### config.mk
export PLATFORM = asap7
export DESIGN_NAME = nexys2_flash_cmd_sequencer
export DESIGN_NICKNAME = d
export VERILOG_FILES = /design/src/rtl/nexys2_flash_cmd_sequencer.sv
export SDC_FILE = /design/constraint.sdc
export NUM_CORES = 1
export LEC_CHECK = 0
export BUFFER_PORTS_ARGS = -buffer_cell BUFx4_ASAP7_75t_R
export CORE_MARGIN = 1
export CORE_UTILIZATION = 40
export CORNER = BC
export CTS_BUF_LIST = BUFx8_ASAP7_75t_R BUFx16f_ASAP7_75t_R
export CTS_CLUSTER_SIZE = 40
export DETAILED_ROUTE_END_ITERATION = 7
export GPL_TIMING_DRIVEN = 0
export PLACE_DENSITY = 0.66
export SYNTH_ARGS = -nofsm -noshare
export SYNTH_HDL_FRONTEND = slang
export SYNTH_SLANG_ARGS = --single-unit
export TNS_END_PERCENT = 5
### constraint.sdc
# times in ps, capacitances in fF
create_clock -name i_clk -period 240 [get_ports i_clk]
set_input_delay 12 -clock i_clk [delete_from_list [all_inputs] [get_ports i_clk]]
set_output_delay 12 -clock i_clk [all_outputs]
set_load 10 [all_outputs]
### src/rtl/nexys2_flash_cmd_sequencer.sv
// nexys2_flash_cmd_sequencer
//
// Turns one-shot host operations into StrataFlash bus-cycle sequences on
// port 1 of the Nexys2 flash controller, including status-register polling.
//
// Handshake with the controller: a rising edge on o_p1_req starts one access.
// Address, write data and write enable are held stable while o_p1_req is high.
// The controller answers with a one-cycle i_p1_ready pulse, which is accepted
// only in S_WAIT. o_p1_req then drops and stays low for at least GAP_CYCLES.
//
// Ports:
//   i_clk, i_rst        clock (rising edge), synchronous active-high reset
//   i_cmd_start         start pulse, sampled only while idle
//   i_cmd_op            0 READ, 1 PROGRAM, 2 ERASE, 3 UNLOCK,
//                       4 READ_STATUS, 5 CLEAR_STATUS, 6/7 illegal
//   i_cmd_addr          word address, latched at accept
//   i_cmd_wdata         program data, latched at accept
//   o_cmd_busy          operation in progress
//   o_cmd_done          one-cycle completion pulse
//   o_cmd_error         SR error bit, poll timeout or illegal op
//   o_cmd_timeout       poll limit reached
//   o_cmd_status        last captured status register value
//   o_cmd_rdata         READ result
//   o_p1_address, o_p1_to_mem, o_p1_wren, o_p1_req   to the controller
//   i_p1_from_mem, i_p1_ready                        from the controller
module nexys2_flash_cmd_sequencer #(
    parameter logic [23:0] POLL_LIMIT = 24'd2000000,
    parameter int          GAP_CYCLES = 2
) (
    input  logic        i_clk,
    input  logic        i_rst,
    input  logic        i_cmd_start,
    input  logic [2:0]  i_cmd_op,
    input  logic [22:0] i_cmd_addr,
    input  logic [15:0] i_cmd_wdata,
    output logic        o_cmd_busy,
    output logic        o_cmd_done,
    output logic        o_cmd_error,
    output logic        o_cmd_timeout,
    output logic [7:0]  o_cmd_status,
    output logic [15:0] o_cmd_rdata,
    output logic [22:0] o_p1_address,
    output logic [15:0] o_p1_to_mem,
    output logic        o_p1_wren,
    output logic        o_p1_req,
    input  logic [15:0] i_p1_from_mem,
    input  logic        i_p1_ready
);

    typedef enum logic [2:0] {
        S_IDLE,
        S_ISSUE,
        S_WAIT,
        S_GAP,
        S_POLL_CHECK,
        S_FINISH
    } state_t;

    localparam logic [2:0] OP_READ         = 3'd0;
    localparam logic [2:0] OP_PROGRAM      = 3'd1;
    localparam logic [2:0] OP_ERASE        = 3'd2;
    localparam logic [2:0] OP_UNLOCK       = 3'd3;
    localparam logic [2:0] OP_READ_STATUS  = 3'd4;
    localparam logic [2:0] OP_CLEAR_STATUS = 3'd5;

    localparam logic [15:0] GAP_LAST = 16'(GAP_CYCLES - 1);

    state_t      r_state;
    state_t      w_next_state;

    logic [2:0]  r_op;
    logic [22:0] r_addr;
    logic [15:0] r_wdata;
    logic [1:0]  r_step;
    logic        r_array_mode;
    logic [23:0] r_poll_cnt;
    logic [7:0]  r_poll_data;
    logic [15:0] r_gap_cnt;

    logic        r_cmd_error;
    logic        r_cmd_timeout;
    logic [7:0]  r_cmd_status;
    logic [15:0] r_cmd_rdata;
    logic [22:0] r_p1_address;
    logic [15:0] r_p1_to_mem;
    logic        r_p1_wren;
    logic        r_p1_req;

    // Current step of the latched operation: a write of w_step_data, or a read.
    // Poll steps repeat in place, so they are never the last step; the
    // status check decides when the poll loop ends.
    logic        w_step_wr;
    logic [15:0] w_step_data;
    logic        w_step_poll;
    logic        w_step_last;

    logic        w_op_legal;
    logic        w_gap_done;
    logic        w_sr_ready;
    logic        w_poll_exhausted;

    assign w_op_legal       = (i_cmd_op <= OP_CLEAR_STATUS);
    assign w_gap_done       = (r_gap_cnt == GAP_LAST);
    assign w_sr_ready       = r_poll_data[7];
    assign w_poll_exhausted = (r_poll_cnt == POLL_LIMIT);

    always_comb begin
        w_step_wr   = 1'b0;
        w_step_data = 16'h0000;
        w_step_poll = 1'b0;
        w_step_last = 1'b0;
        case (r_op)
            OP_READ: begin
                if (r_step == 2'd0) begin
                    w_step_wr   = 1'b1;
                    w_step_data = 16'h00FF;
                end else begin
                    w_step_last = 1'b1;
                end
            end
            OP_PROGRAM, OP_ERASE, OP_UNLOCK: begin
                if (r_step == 2'd0) begin
                    w_step_wr   = 1'b1;
                    w_step_data = (r_op == OP_PROGRAM) ? 16'h0040 :
                                  (r_op == OP_ERASE)   ? 16'h0020 : 16'h0060;
                end else if (r_step == 2'd1) begin
                    w_step_wr   = 1'b1;
                    w_step_data = (r_op == OP_PROGRAM) ? r_wdata : 16'h00D0;
                end else begin
                    w_step_poll = 1'b1;
                end
            end
            OP_READ_STATUS: begin
                if (r_step == 2'd0) begin
                    w_step_wr   = 1'b1;
                    w_step_data = 16'h0070;
                end else begin
                    w_step_last = 1'b1;
                end
            end
            OP_CLEAR_STATUS: begin
                w_step_wr   = 1'b1;
                w_step_data = 16'h0050;
                w_step_last = 1'b1;
            end
            default: begin
                w_step_last = 1'b1;
            end
        endcase
    end

    always_ff @(posedge i_clk) begin
        if (i_rst) begin
            r_state <= S_IDLE;
        end else begin
            r_state <= w_next_state;
        end
    end

    always_comb begin
        w_next_state = r_state;
        case (r_state)
            S_IDLE: begin
                if (i_cmd_start) begin
                    w_next_state = w_op_legal ? S_ISSUE : S_FINISH;
                end
            end
            S_ISSUE: begin
                w_next_state = S_WAIT;
            end
            S_WAIT: begin
                if (i_p1_ready) begin
                    w_next_state = w_step_poll ? S_POLL_CHECK : S_GAP;
                end
            end
            S_GAP: begin
                if (w_gap_done) begin
                    w_next_state = w_step_last ? S_FINISH : S_ISSUE;
                end
            end
            S_POLL_CHECK: begin
                // SR7 is checked before the poll limit so a ready status on
                // the final allowed read still counts as success.
                if (w_sr_ready || w_poll_exhausted) begin
                    w_next_state = S_FINISH;
                end else begin
                    w_next_state = S_GAP;
                end
            end
            S_FINISH: begin
                w_next_state = S_IDLE;
            end
            default: begin
                w_next_state = S_IDLE;
            end
        endcase
    end

    always_ff @(posedge i_clk) begin
        if (i_rst) begin
            r_op          <= 3'd0;
            r_addr        <= 23'd0;
            r_wdata       <= 16'd0;
            r_step        <= 2'd0;
            r_array_mode  <= 1'b0;
            r_poll_cnt    <= 24'd0;
            r_poll_data   <= 8'd0;
            r_gap_cnt     <= 16'd0;
            r_cmd_error   <= 1'b0;
            r_cmd_timeout <= 1'b0;
            r_cmd_status  <= 8'd0;
            r_cmd_rdata   <= 16'd0;
            r_p1_address  <= 23'd0;
            r_p1_to_mem   <= 16'd0;
            r_p1_wren     <= 1'b0;
            r_p1_req      <= 1'b0;
        end else begin
            case (r_state)
                S_IDLE: begin
                    if (i_cmd_start) begin
                        r_op          <= i_cmd_op;
                        r_addr        <= i_cmd_addr;
                        r_wdata       <= i_cmd_wdata;
                        r_cmd_error   <= ~w_op_legal;
                        r_cmd_timeout <= 1'b0;
                        r_poll_cnt    <= 24'd0;
                        // Device already in read-array mode: skip the 00FF write.
                        r_step        <= (i_cmd_op == OP_READ && r_array_mode) ? 2'd1 : 2'd0;
                        r_array_mode  <= (i_cmd_op == OP_READ);
                    end
                end
                S_ISSUE: begin
                    r_p1_address <= r_addr;
                    r_p1_to_mem  <= w_step_data;
                    r_p1_wren    <= w_step_wr;
                    r_p1_req     <= 1'b1;
                end
                S_WAIT: begin
                    if (i_p1_ready) begin
                        r_p1_req  <= 1'b0;
                        r_gap_cnt <= 16'd0;
                        if (w_step_wr) begin
                            if (r_op == OP_CLEAR_STATUS) begin
                                r_cmd_status <= 8'd0;
                            end
                        end else if (w_step_poll) begin
                            r_poll_data <= i_p1_from_mem[7:0];
                            r_poll_cnt  <= r_poll_cnt + 24'd1;
                        end else if (r_op == OP_READ) begin
                            r_cmd_rdata <= i_p1_from_mem;
                        end else begin
                            r_cmd_status <= i_p1_from_mem[7:0];
                        end
                    end
                end
                S_GAP: begin
                    r_gap_cnt <= r_gap_cnt + 16'd1;
                    if (w_gap_done && !w_step_last && !w_step_poll) begin
                        r_step <= r_step + 2'd1;
                    end
                end
                S_POLL_CHECK: begin
                    r_gap_cnt <= 16'd0;
                    if (w_sr_ready) begin
                        r_cmd_status <= r_poll_data;
                        r_cmd_error  <= r_poll_data[5] | r_poll_data[4] |
                                        r_poll_data[3] | r_poll_data[1];
                    end else if (w_poll_exhausted) begin
                        r_cmd_status  <= r_poll_data;
                        r_cmd_timeout <= 1'b1;
                        r_cmd_error   <= 1'b1;
                    end
                end
                default: begin
                end
            endcase
        end
    end

    assign o_cmd_busy    = (r_state != S_IDLE);
    assign o_cmd_done    = (r_state == S_FINISH);
    assign o_cmd_error   = r_cmd_error;
    assign o_cmd_timeout = r_cmd_timeout;
    assign o_cmd_status  = r_cmd_status;
    assign o_cmd_rdata   = r_cmd_rdata;
    assign o_p1_address  = r_p1_address;
    assign o_p1_to_mem   = r_p1_to_mem;
    assign o_p1_wren     = r_p1_wren;
    assign o_p1_req      = r_p1_req;

endmodule

# After elaboration in Yosys (flattened, before gate mapping)
# Index checks and enable logic that the tools add are counted.
[word_totals]
ff_bits = 163
in_bits = 62
output_inout_bits = 69
elab_cells = 135
[op_classes]
add_sub_neg = 3
magnitude_cmp = 1
eq_ne = 25
muxes = 53
bitwise = 6
n_reduce_logical = 30
[ops]
columns = ["op", "count"]
rows = [
  ["2-to-1 mux 24 bit", 4],
  ["2-to-1 mux 16 bit", 4],
  ["2-to-1 mux 8 bit", 8],
  ["one-hot mux 16 bit (4 select lines)", 1],
  ["one-hot mux 16 bit (3 select lines)", 1],
  ["one-hot mux 24 bit (2 select lines)", 1],
  ["adder 24 x 1 -> 24 bit, second input constant", 1],
  ["equality test 24 x 21 -> 1 bit, second input constant", 1],
  ["2-to-1 mux 3 bit", 7],
  ["2-to-1 mux 7 bit", 3],
  ["adder 16 x 1 -> 16 bit, second input constant", 1],
  ["equality test 16 x 1 -> 1 bit, second input constant", 1],
  ["inequality test 2 bit, second input constant", 8],
  ["one-hot mux 8 bit (2 select lines)", 1],
  ["one-hot mux 3 bit (5 select lines)", 1],
  ["2-to-1 mux 1 bit", 14],
  ["equality test 3 x 2 -> 1 bit, second input constant", 4],
  ["equality test 3 bit, second input constant", 4],
  ["inequality test 3 bit, second input constant", 4],
  ["AND reduction 5 bit", 2],
  ["nonzero test 2 bit", 5],
  ["logical NOT 3 bit", 3],
  ["AND reduction 3 bit", 3],
  ["one-hot mux 1 bit (2 select lines)", 4],
  ["other kinds (19)", 32],
]

# Depth between registers and ports, before layout
# Gate-level depths: netlist (run 1).
[logic_depth]
word_depth = 8
depth_mapped = 8
mapped_depth_nobuf = 6

# Least setup slack after synthesis (run 1)
# No wires, ideal clock.
[synth_path]
kind = "register to register"
start = "register r_gap_cnt[0]"
end = "register r_gap_cnt[14]"
setup_ps = 15.0
arrival_ps = 223.9
required_time_ps = 225.0
setup_slack_ps = 1.1
path_stages_with_launch = 7
n_path_buf = 0
period_less_slack_ps = 238.9
path_cell_list = "DFFHQNx1 > OR3x2 > OR5x1 > OR3x2 > OR4x1 > XOR2x2 > AND2x2"
[synth_between]
elab_chain_cells = 2
[synth_lines]
columns = ["element", "line_no", "source"]
rows = [
  ["start: declaration", "78", "logic [15:0] r_gap_cnt;"],
  ["start signal: assignment", "257", "r_gap_cnt <= r_gap_cnt + 16'd1;"],
  ["adder 16 x 1 -> 16 bit", "257", ""],
  ["one-hot mux 16 bit (3 select lines)", "218", "case (r_state)"],
]
# Every way passes these cells.
# A chain may end at the register's enable or synchronous reset.

# Final worst setup path (run 1)
[layout_path]
start = "register r_gap_cnt[2]"
end = "register r_gap_cnt[14]"
# The elaborated chain is that of the path after synthesis.

==> run_summary.xml, run 1 <==
<?xml version="1.0" encoding="UTF-8"?>
<metrics>
  <group name="routing">
    <metric name="post-route-drc-count" unit="">0</metric>
    <metric name="detail_route_m4_wl" unit="um">167</metric>
    <metric name="route.antenna.remaining_nets" unit="">0</metric>
    <metric name="drtPass1Iterations" unit="">4</metric>
    <metric name="sum_of_routed_wire_segments_on_m2" unit="um">980</metric>
    <metric name="postRouteWirelength" unit="um">2430</metric>
    <metric name="routedWlPerCell" unit="um">1.91</metric>
    <metric name="drt_first_iter_violations" unit="">183</metric>
    <metric name="vias" unit="">8473</metric>
    <metric name="detail_route.vias_per_cell" unit="">6.66</metric>
    <metric name="wl_m3" unit="um">1210</metric>
  </group>
  <group name="worst_setup_path">
    <metric name="critPathTopFamily" unit="">simple AND/OR/NAND/NOR gates</metric>
    <metric name="worstRegToRegCells" unit="">6</metric>
    <metric name="path_cells" unit="">OR3x2, OR5x1, OR3x2, OR4x1, XOR2x2, AND2x2</metric>
    <metric name="setup.worst_path.class" unit="">reg -&gt; reg</metric>
    <metric name="worst_setup_path_end_kind" unit="">flip-flop</metric>
    <metric name="path_common_cell" unit="">OR3x2_ASAP7_75t_R</metric>
    <metric name="peak_per_stage_delay_on_the_critical_path" unit="ps">44</metric>
    <metric name="reg2reg_to" unit="">r_gap_cnt[14]$_SDFFE_PP0P_</metric>
    <metric name="worstSetupStartpoint" unit="">r_gap_cnt[2]$_SDFFE_PP0P_</metric>
    <metric name="critical_path.n_buffers_inverters" unit="">0</metric>
    <metric name="critical_path.max_fanout" unit="">5</metric>
    <metric name="arrival" unit="ps">286</metric>
    <metric name="worst_ep_required_time" unit="ps">291</metric>
    <metric name="ff2ff_setup_slack" unit="ps">5</metric>
    <metric name="cell_type_of_the_slowest_stage_on_the_worst_timing_path" unit="">DFFHQNx1_ASAP7_75t_R</metric>
    <metric name="setup.worst_path.end" unit="">r_gap_cnt[14]$_SDFFE_PP0P_</metric>
    <metric name="worstReg2RegStart" unit="">r_gap_cnt[2]$_SDFFE_PP0P_</metric>
    <metric name="number_of_gates_on_the_worst_path_with_buffers_counted" unit="">6</metric>
    <metric name="worst_setup_path_start_kind" unit="">flip-flop</metric>
  </group>
  <group name="logic_synthesis">
    <metric name="synth.yosys.warnings" unit="">1</metric>
    <metric name="synth_fp_nets" unit="">885</metric>
    <metric name="ys_types" unit="">30</metric>
    <metric name="yosys-top-cells-area" unit="">DFFHQNx1_ASAP7_75t_R 44%, OA211x2_ASAP7_75t_R 11%, NAND2x1_ASAP7_75t_R 9.7%</metric>
    <metric name="proportion_of_synthesized_chip_area_in_sequential_cells" unit="%">44.4</metric>
    <metric name="yosysTopAreaCellShare" unit="%">44.4</metric>
    <metric name="netlist.top_cell.by_area" unit="">DFFHQNx1_ASAP7_75t_R</metric>
    <metric name="post_synthesis_mean_instance_area" unit="sq um">0.130</metric>
    <metric name="syn-cell-area" unit="sq um">107</metric>
    <metric name="post_syn_instances" unit="">823</metric>
    <metric name="post_synthesis_register_bit_count" unit="">163</metric>
  </group>
  <group name="final_layout">
    <metric name="fraction_of_layout_instances_using_a_drive_strength_above_1" unit="%">49.8</metric>
    <metric name="areaGrowthSynthToFinish" unit="%">35.8</metric>
    <metric name="layout_commonest_cell" unit="">BUFx2_ASAP7_75t_R</metric>
    <metric name="insertedDiodeCount" unit="">0</metric>
    <metric name="num-nets-final" unit="">1202</metric>
    <metric name="mostFrequentLayoutCells" unit="">215 x BUFx2_ASAP7_75t_R, 161 x DFFHQNx1_ASAP7_75t_R, 130 x BUFx4_ASAP7_75t_R</metric>
  </group>
  <group name="floorplan">
    <metric name="placeableCoreArea" unit="sq um">264</metric>
    <metric name="fp.dieH" unit="um">18.4</metric>
    <metric name="floorplan.die_area" unit="sq um">337</metric>
    <metric name="floorplan.die.width" unit="um">18.4</metric>
    <metric name="ioPinCount" unit="">131</metric>
    <metric name="rows" unit="">60</metric>
    <metric name="initial_core_utilization" unit="%">40.5</metric>
  </group>
  <group name="status">
    <metric name="status" unit="">finished clean</metric>
  </group>
  <group name="sta">
    <metric name="final-max-slew-violation-count" unit="">0</metric>
    <metric name="setup_tns" unit="ps">0</metric>
    <metric name="final_hold_slack" unit="ps">1.75</metric>
    <metric name="grt_setup_unrepaired" unit="">no</metric>
    <metric name="min_period" unit="ps">235</metric>
    <metric name="fmax" unit="MHz">4250</metric>
    <metric name="slew-limit-headroom" unit="%">83.7</metric>
    <metric name="timing.clock.skew" unit="ps">6.09</metric>
    <metric name="timing.final.crit_share" unit="%">98.0</metric>
    <metric name="setup_violations" unit="">0</metric>
    <metric name="report.final.hold_viol_count" unit="">0</metric>
    <metric name="worst-slew-pin-transition" unit="ps">52.1</metric>
  </group>
  <group name="clocking">
    <metric name="clock_tree.buffer_depth" unit="">2</metric>
    <metric name="reg_clk_slew_reported_paths" unit="ps">12</metric>
    <metric name="tritoncts" unit="">built</metric>
    <metric name="clock_latency" unit="ps">61</metric>
    <metric name="numClockSinks" unit="">163</metric>
    <metric name="cts_inserted_buffers" unit="">17</metric>
    <metric name="clock_tree.root_cell" unit="">BUFx8_ASAP7_75t_R</metric>
    <metric name="htree_num_levels" unit="">4</metric>
  </group>
  <group name="global_routing">
    <metric name="largest_net_degree_at_the_start_of_global_routing" unit="">20</metric>
    <metric name="first_pass_grt_wire_length" unit="um">3810</metric>
    <metric name="grt_pass1_vias" unit="">7958</metric>
    <metric name="globalRoute.totalOverflow" unit="">0</metric>
    <metric name="track_usage" unit="%">8.54</metric>
  </group>
  <group name="power_and_ir_drop">
    <metric name="ir_drop" unit="mV">12.1</metric>
    <metric name="p_leak" unit="nW">96.3</metric>
    <metric name="power_density_over_the_cells" unit="nW/um^2">26500</metric>
  </group>
  <group name="place">
    <metric name="finalWeightedCongestion" unit="">0.567</metric>
    <metric name="io_buffer_count" unit="">130</metric>
    <metric name="dpl.hpwl" unit="um">1680</metric>
  </group>
  <group name="worst_hold_path">
    <metric name="min_path_type" unit="">in -&gt; reg</metric>
  </group>
  <group name="job">
    <metric name="max-cap-violations" unit="">0</metric>
  </group>
</metrics>
==> state kept, by name, summed over array words and instances, names as in the netlist, 2 cells and up <==
| name | cells |
|---|---|
| r_poll_data | 8 |
| r_state | 3 |
| o_cmd_rdata | 16 |
| r_gap_cnt | 16 |
| o_p1_address | 23 |
| r_step | 2 |
| r_addr | 23 |
| r_wdata | 16 |
| o_cmd_status | 8 |
| r_op | 3 |
| r_poll_cnt | 24 |
| o_p1_to_mem | 16 |
==> power breakdown <==
group	leakage [nW]	internal [mW]	switching [mW]
sequential	26.7	1.27	0.0815
combinational	62.2	0.516	0.689
clock	7.34	0.725	0.576
==> stage by stage <==
| stage | area [sq um] | std cells | total power, mW | utilization, % | setup WS (ps) |
|---|---|---|---|---|---|
| 4_1_cts | 145 | 1269 | 3.86 | 54.9 | 0.827 |
| 3_3_place_gp | 124 | 1073 | 2.48 | 46.9 | -7.82 |
| 2_1_floorplan | 107 | 823 | 2.22 | - | 1.07 |
| 5_1_grt | 145 | 1273 | 3.95 | 55.1 | 0.827 |
| 6_report | 145 | 1273 | 3.85 | 55.1 | 4.89 |
| 3_5_place_dp | 124 | 1073 | 2.48 | 46.9 | -7.97 |
==> worst min path at each step <==
stage / depth (start not counted) / to / slack, ps / startpoint
after detailed placement: 2 / r_addr[8]$_SDFFE_PP0P_ / 40 / i_cmd_addr[8]
after global placement: 2 / r_addr[3]$_SDFFE_PP0P_ / 40 / i_cmd_addr[3]
after floorplan: 2 / r_gap_cnt[15]$_SDFFE_PP0P_ / 19 / i_rst
after CTS: 4 / o_cmd_rdata[15]$_SDFFE_PP0P_ / 0.2 / i_p1_from_mem[15]
after global routing: 4 / r_addr[18]$_SDFFE_PP0P_ / 0.02 / i_cmd_addr[18]
final: 4 / r_addr[18]$_SDFFE_PP0P_ / 2 / i_cmd_addr[18]
==> kinds of logic (layout without fill, tap and decap cells) <==
kind of cell	after synthesis	after routing	synth area share, %
AO/OA/AOI/OAI	190	190	20.4
flip-flops	163	163	44.4
AND/OR/NAND/NOR	298	298	25.3
XOR/XNOR	12	12	1.80
buffers and inverters	160	490	8.13
==> worst register-to-register path: cells and delay by family (launching register included) <==
kind | cells | stage delay, ps
flip-flops | 1 | 44
XOR/XNOR | 1 | 28
AND/OR/NAND/NOR | 5 | 157
==> synth_stat cells <==
cell type and instances:
AND2x2_ASAP7_75t_R 27, AND3x1_ASAP7_75t_R 34, AND4x1_ASAP7_75t_R 7, AND5x1_ASAP7_75t_R 2
AO21x1_ASAP7_75t_R 24, AO221x1_ASAP7_75t_R 3, AO31x2_ASAP7_75t_R 1, AO32x1_ASAP7_75t_R 4
AOI211x1_ASAP7_75t_R 7, AOI21x1_ASAP7_75t_R 9, AOI221x1_ASAP7_75t_R 1, BUFx2_ASAP7_75t_R 51
BUFx3_ASAP7_75t_R 5, DFFHQNx1_ASAP7_75t_R 163, INVx1_ASAP7_75t_R 104, NAND2x1_ASAP7_75t_R 119
NAND2x2_ASAP7_75t_R 1, NAND3x1_ASAP7_75t_R 1, NOR2x1_ASAP7_75t_R 17, OA211x2_ASAP7_75t_R 103
OA21x2_ASAP7_75t_R 21, OAI21x1_ASAP7_75t_R 17, OR2x2_ASAP7_75t_R 13, OR3x1_ASAP7_75t_R 39
OR3x2_ASAP7_75t_R 4, OR3x4_ASAP7_75t_R 2, OR4x1_ASAP7_75t_R 23, OR5x1_ASAP7_75t_R 9
XNOR2x2_ASAP7_75t_R 1, XOR2x2_ASAP7_75t_R 11
==> metal layers <==
layer / GRT usage, % / part of all wire [%]
M2: 19.2 / 40
M3: 17.5 / 50
M4: 2.83 / 6.9
M5: 2.12 / 3.0
M6: 0 / 0
M7: 0 / 0
==> repair_timing <==
item / CTS / global route
hold buffers: 163 / 2
resized for setup: 1 / 6
endpoints found under the setup margin: 2 / 17
hold endpoints to repair: 77 / 2
setup buffers: 1 / 2
==> area by class of cell <==
| type | count | area [sq um] |
|---|---|---|
| clock buffers | 18 | 5.48 |
| fillers | 1318 | 119 |
| clock inverters | 14 | 3.70 |
| plain buffers | 56 | 4.23 |
| multi-input cells | 500 | 50.9 |
| repair buffers | 298 | 25.6 |
| well taps | 120 | 3.50 |
| inverters | 104 | 4.55 |
| flip-flops and latches | 163 | 47.6 |
Note: power is estimated with default switching activity, not from simulation.
==> inputs of run 2 (changes only) <==
--- a/config.mk
+++ b/config.mk
@@ -8,5 +8,5 @@
 export BUFFER_PORTS_ARGS = -buffer_cell BUFx4_ASAP7_75t_R
 export CORE_MARGIN = 1
-export CORE_UTILIZATION = 40
+export CORE_UTILIZATION = 26
 export CORNER = BC
 export CTS_BUF_LIST = BUFx8_ASAP7_75t_R BUFx16f_ASAP7_75t_R
@@ -14,5 +14,5 @@
 export DETAILED_ROUTE_END_ITERATION = 7
 export GPL_TIMING_DRIVEN = 0
-export PLACE_DENSITY = 0.66
+export PLACE_DENSITY = 0.49
 export SYNTH_ARGS = -nofsm -noshare
 export SYNTH_HDL_FRONTEND = slang
==> constraint.sdc (replaced) <==
# times in ps, capacitances in fF
create_clock -name i_clk -period 240 [get_ports i_clk]
set_input_delay 0 -clock i_clk [delete_from_list [all_inputs] [get_ports i_clk]]
set_output_delay 0 -clock i_clk [all_outputs]
set_load 1 [all_outputs]
==> run_summary.xml, run 2 (synthesis gave the netlist of run 1 again) <==
<?xml version="1.0" encoding="UTF-8"?>
<metrics>
  <group name="status">
    <metric name="status" unit="">finished clean</metric>
  </group>
  <group name="clocking">
    <metric name="cts_inserted_buffers" unit="">17</metric>
    <metric name="clock_tree.buffer_depth" unit="">2</metric>
    <metric name="clock_latency" unit="ps">60</metric>
    <metric name="numClockSinks" unit="">163</metric>
    <metric name="tritoncts" unit="">built</metric>
    <metric name="htree_num_levels" unit="">4</metric>
    <metric name="reg_clk_slew_reported_paths" unit="ps">11</metric>
    <metric name="clock_tree.root_cell" unit="">BUFx8_ASAP7_75t_R</metric>
  </group>
  <group name="sta">
    <metric name="final-max-slew-violation-count" unit="">0</metric>
    <metric name="timing.clock.skew" unit="ps">4.98</metric>
    <metric name="report.final.hold_viol_count" unit="">0</metric>
    <metric name="fmax" unit="MHz">4250</metric>
    <metric name="setup_violations" unit="">0</metric>
    <metric name="grt_setup_unrepaired" unit="">no</metric>
    <metric name="worst-slew-pin-transition" unit="ps">54.7</metric>
    <metric name="min_period" unit="ps">235</metric>
    <metric name="timing.final.crit_share" unit="%">98.0</metric>
    <metric name="slew-limit-headroom" unit="%">82.9</metric>
  </group>
  <group name="global_routing">
    <metric name="m2_demand_to_capacity_share_in_global_routing" unit="%">15.4</metric>
    <metric name="track_usage" unit="%">6.88</metric>
    <metric name="grt_busiest_layer" unit="">M2</metric>
    <metric name="m4_usage" unit="%">2.07</metric>
    <metric name="globalRoutem3Util" unit="%">14.0</metric>
    <metric name="largest_net_degree_at_the_start_of_global_routing" unit="">17</metric>
    <metric name="first_pass_grt_wire_length" unit="um">4370</metric>
    <metric name="globalRoute.totalOverflow" unit="">0</metric>
    <metric name="grt_pass1_vias" unit="">8353</metric>
  </group>
  <group name="routing">
    <metric name="route.antenna.remaining_nets" unit="">0</metric>
    <metric name="drt_first_iter_violations" unit="">166</metric>
    <metric name="vias" unit="">8808</metric>
    <metric name="drtPass1Iterations" unit="">4</metric>
    <metric name="postRouteWirelength" unit="um">2820</metric>
    <metric name="post-route-drc-count" unit="">0</metric>
    <metric name="detail_route.vias_per_cell" unit="">6.53</metric>
    <metric name="routedWlPerCell" unit="um">2.09</metric>
  </group>
  <group name="place">
    <metric name="io_buffer_count" unit="">130</metric>
    <metric name="dpl.hpwl" unit="um">2010</metric>
    <metric name="dpl-instance-area" unit="sq um">125</metric>
    <metric name="finalWeightedCongestion" unit="">0.537</metric>
  </group>
  <group name="worst_setup_path">
    <metric name="arrival" unit="ps">283</metric>
    <metric name="critical_path.max_fanout" unit="">5</metric>
    <metric name="worst_setup_path_end_kind" unit="">flip-flop</metric>
    <metric name="setup.worst_path.class" unit="">reg -&gt; reg</metric>
    <metric name="worst_setup_path_start_kind" unit="">flip-flop</metric>
    <metric name="worst_ep_required_time" unit="ps">288</metric>
  </group>
  <group name="power_and_ir_drop">
    <metric name="p_leak" unit="nW">98.3</metric>
    <metric name="power_density_over_the_cells" unit="nW/um^2">24400</metric>
    <metric name="p_total" unit="mW">3.61</metric>
    <metric name="ir_drop" unit="mV">9.13</metric>
  </group>
  <group name="floorplan">
    <metric name="floorplan.die_area" unit="sq um">497</metric>
    <metric name="ioPinCount" unit="">131</metric>
    <metric name="fp.dieH" unit="um">22.3</metric>
    <metric name="initial_core_utilization" unit="%">26.5</metric>
    <metric name="floorplan.die.width" unit="um">22.3</metric>
    <metric name="placeableCoreArea" unit="sq um">405</metric>
    <metric name="rows" unit="">74</metric>
  </group>
  <group name="final_layout">
    <metric name="largest_register_ffs" unit="">24</metric>
    <metric name="areaGrowthSynthToFinish" unit="%">38.1</metric>
    <metric name="layout.filler_cells" unit="">1934</metric>
    <metric name="mostFrequentLayoutCells" unit="">264 x BUFx2_ASAP7_75t_R, 161 x DFFHQNx1_ASAP7_75t_R, 130 x BUFx4_ASAP7_75t_R</metric>
    <metric name="insertedDiodeCount" unit="">0</metric>
    <metric name="layout_commonest_cell" unit="">BUFx2_ASAP7_75t_R</metric>
    <metric name="fin_util" unit="%">36.6</metric>
    <metric name="num-nets-final" unit="">1251</metric>
    <metric name="layout.cell_area.non_filler" unit="sq um">148</metric>
    <metric name="largest_register" unit="">r_poll_cnt</metric>
    <metric name="fraction_of_layout_instances_using_a_drive_strength_above_1" unit="%">51.5</metric>
  </group>
  <group name="job">
    <metric name="max-cap-violations" unit="">0</metric>
  </group>
  <group name="worst_hold_path">
    <metric name="min_path_type" unit="">in -&gt; reg</metric>
  </group>
</metrics>
run 2: cell types whose count changed in the layout (fill, tap and decap cells not counted), moves of 3 or more:
cell,previous run,this run
BUFx2_ASAP7_75t_R,215,264
INVx6_ASAP7_75t_R,3,0
CKINVDCx8_ASAP7_75t_R,4,0
INVx3_ASAP7_75t_R,0,4
BUFx16f_ASAP7_75t_R,16,19
run 2: worst paths after layout:
path         cells past startpoint  slack (ps)                       start                    endpoint
max                              6           5   r_gap_cnt[2]$_SDFFE_PP0P_  r_gap_cnt[14]$_SDFFE_PP0P_
min                              5           2              i_cmd_addr[21]     r_addr[21]$_SDFFE_PP0P_
max reg2reg                      6           5   r_gap_cnt[2]$_SDFFE_PP0P_  r_gap_cnt[14]$_SDFFE_PP0P_
min reg2reg                      1          42  o_cmd_timeout$_SDFFE_PP0P_  o_cmd_timeout$_SDFFE_PP0P_
run 2: cell type report:
cell class | instances | area (sq um) | share of cell area (%)
clock inverters | 8 | 0.496 | 0.335
well taps | 148 | 4.32 | 2.92
plain buffers | 55 | 4.08 | 2.76
repair buffers | 348 | 29.2 | 19.8
multi-input cells | 500 | 50.9 | 34.4
flip-flops and latches | 163 | 47.6 | 32.2
inverters | 104 | 4.55 | 3.08
clock buffers | 23 | 6.79 | 4.59
run 2: per-layer routing:
metal / part of all wire (%) / up-vias / wire length, um
M1: - / 3541 / -
M2: 42 / 4798 / 1190
M3: 49 / 385 / 1380
M4: 6.0 / 84 / 168
M5: 2.7 / 0 / 77
M6: 0 / 0 / 0
M7: 0 / - / 0
run 2: report_power, final:
part	switching, mW	internal, mW
registers	0.0822	1.27
clock network	0.453	0.813
logic	0.469	0.524
run 2: worst max-delay path, cell delays in order (launching register included):
cell and delay, ps:
DFFHQNx1_ASAP7_75t_R 42, OR3x2_ASAP7_75t_R 31, OR5x1_ASAP7_75t_R 41, OR3x2_ASAP7_75t_R 33
OR4x1_ASAP7_75t_R 34, XOR2x2_ASAP7_75t_R 28, AND2x2_ASAP7_75t_R 14
run 2: through the flow:
stage               setup TNS (ps)  instances  worst slack [ps]  hold slack, ps
floorplan                        0        823              1.07            7.28
global placement             -24.8       1101             -8.35            27.9
detailed placement           -25.0       1101             -9.45            28.0
CTS                        -0.0457       1349           -0.0457          0.0802
global route                     0       1349            0.0842            1.08
finish                           0       1349              4.88            2.39
run 2: timing repair:
item,in CTS,in global routing
pin swaps,0,2
hold endpoints to repair,86,0
endpoints found under the setup margin,4,19
resized for setup,1,3
hold buffers,214,0
setup buffers,3,1
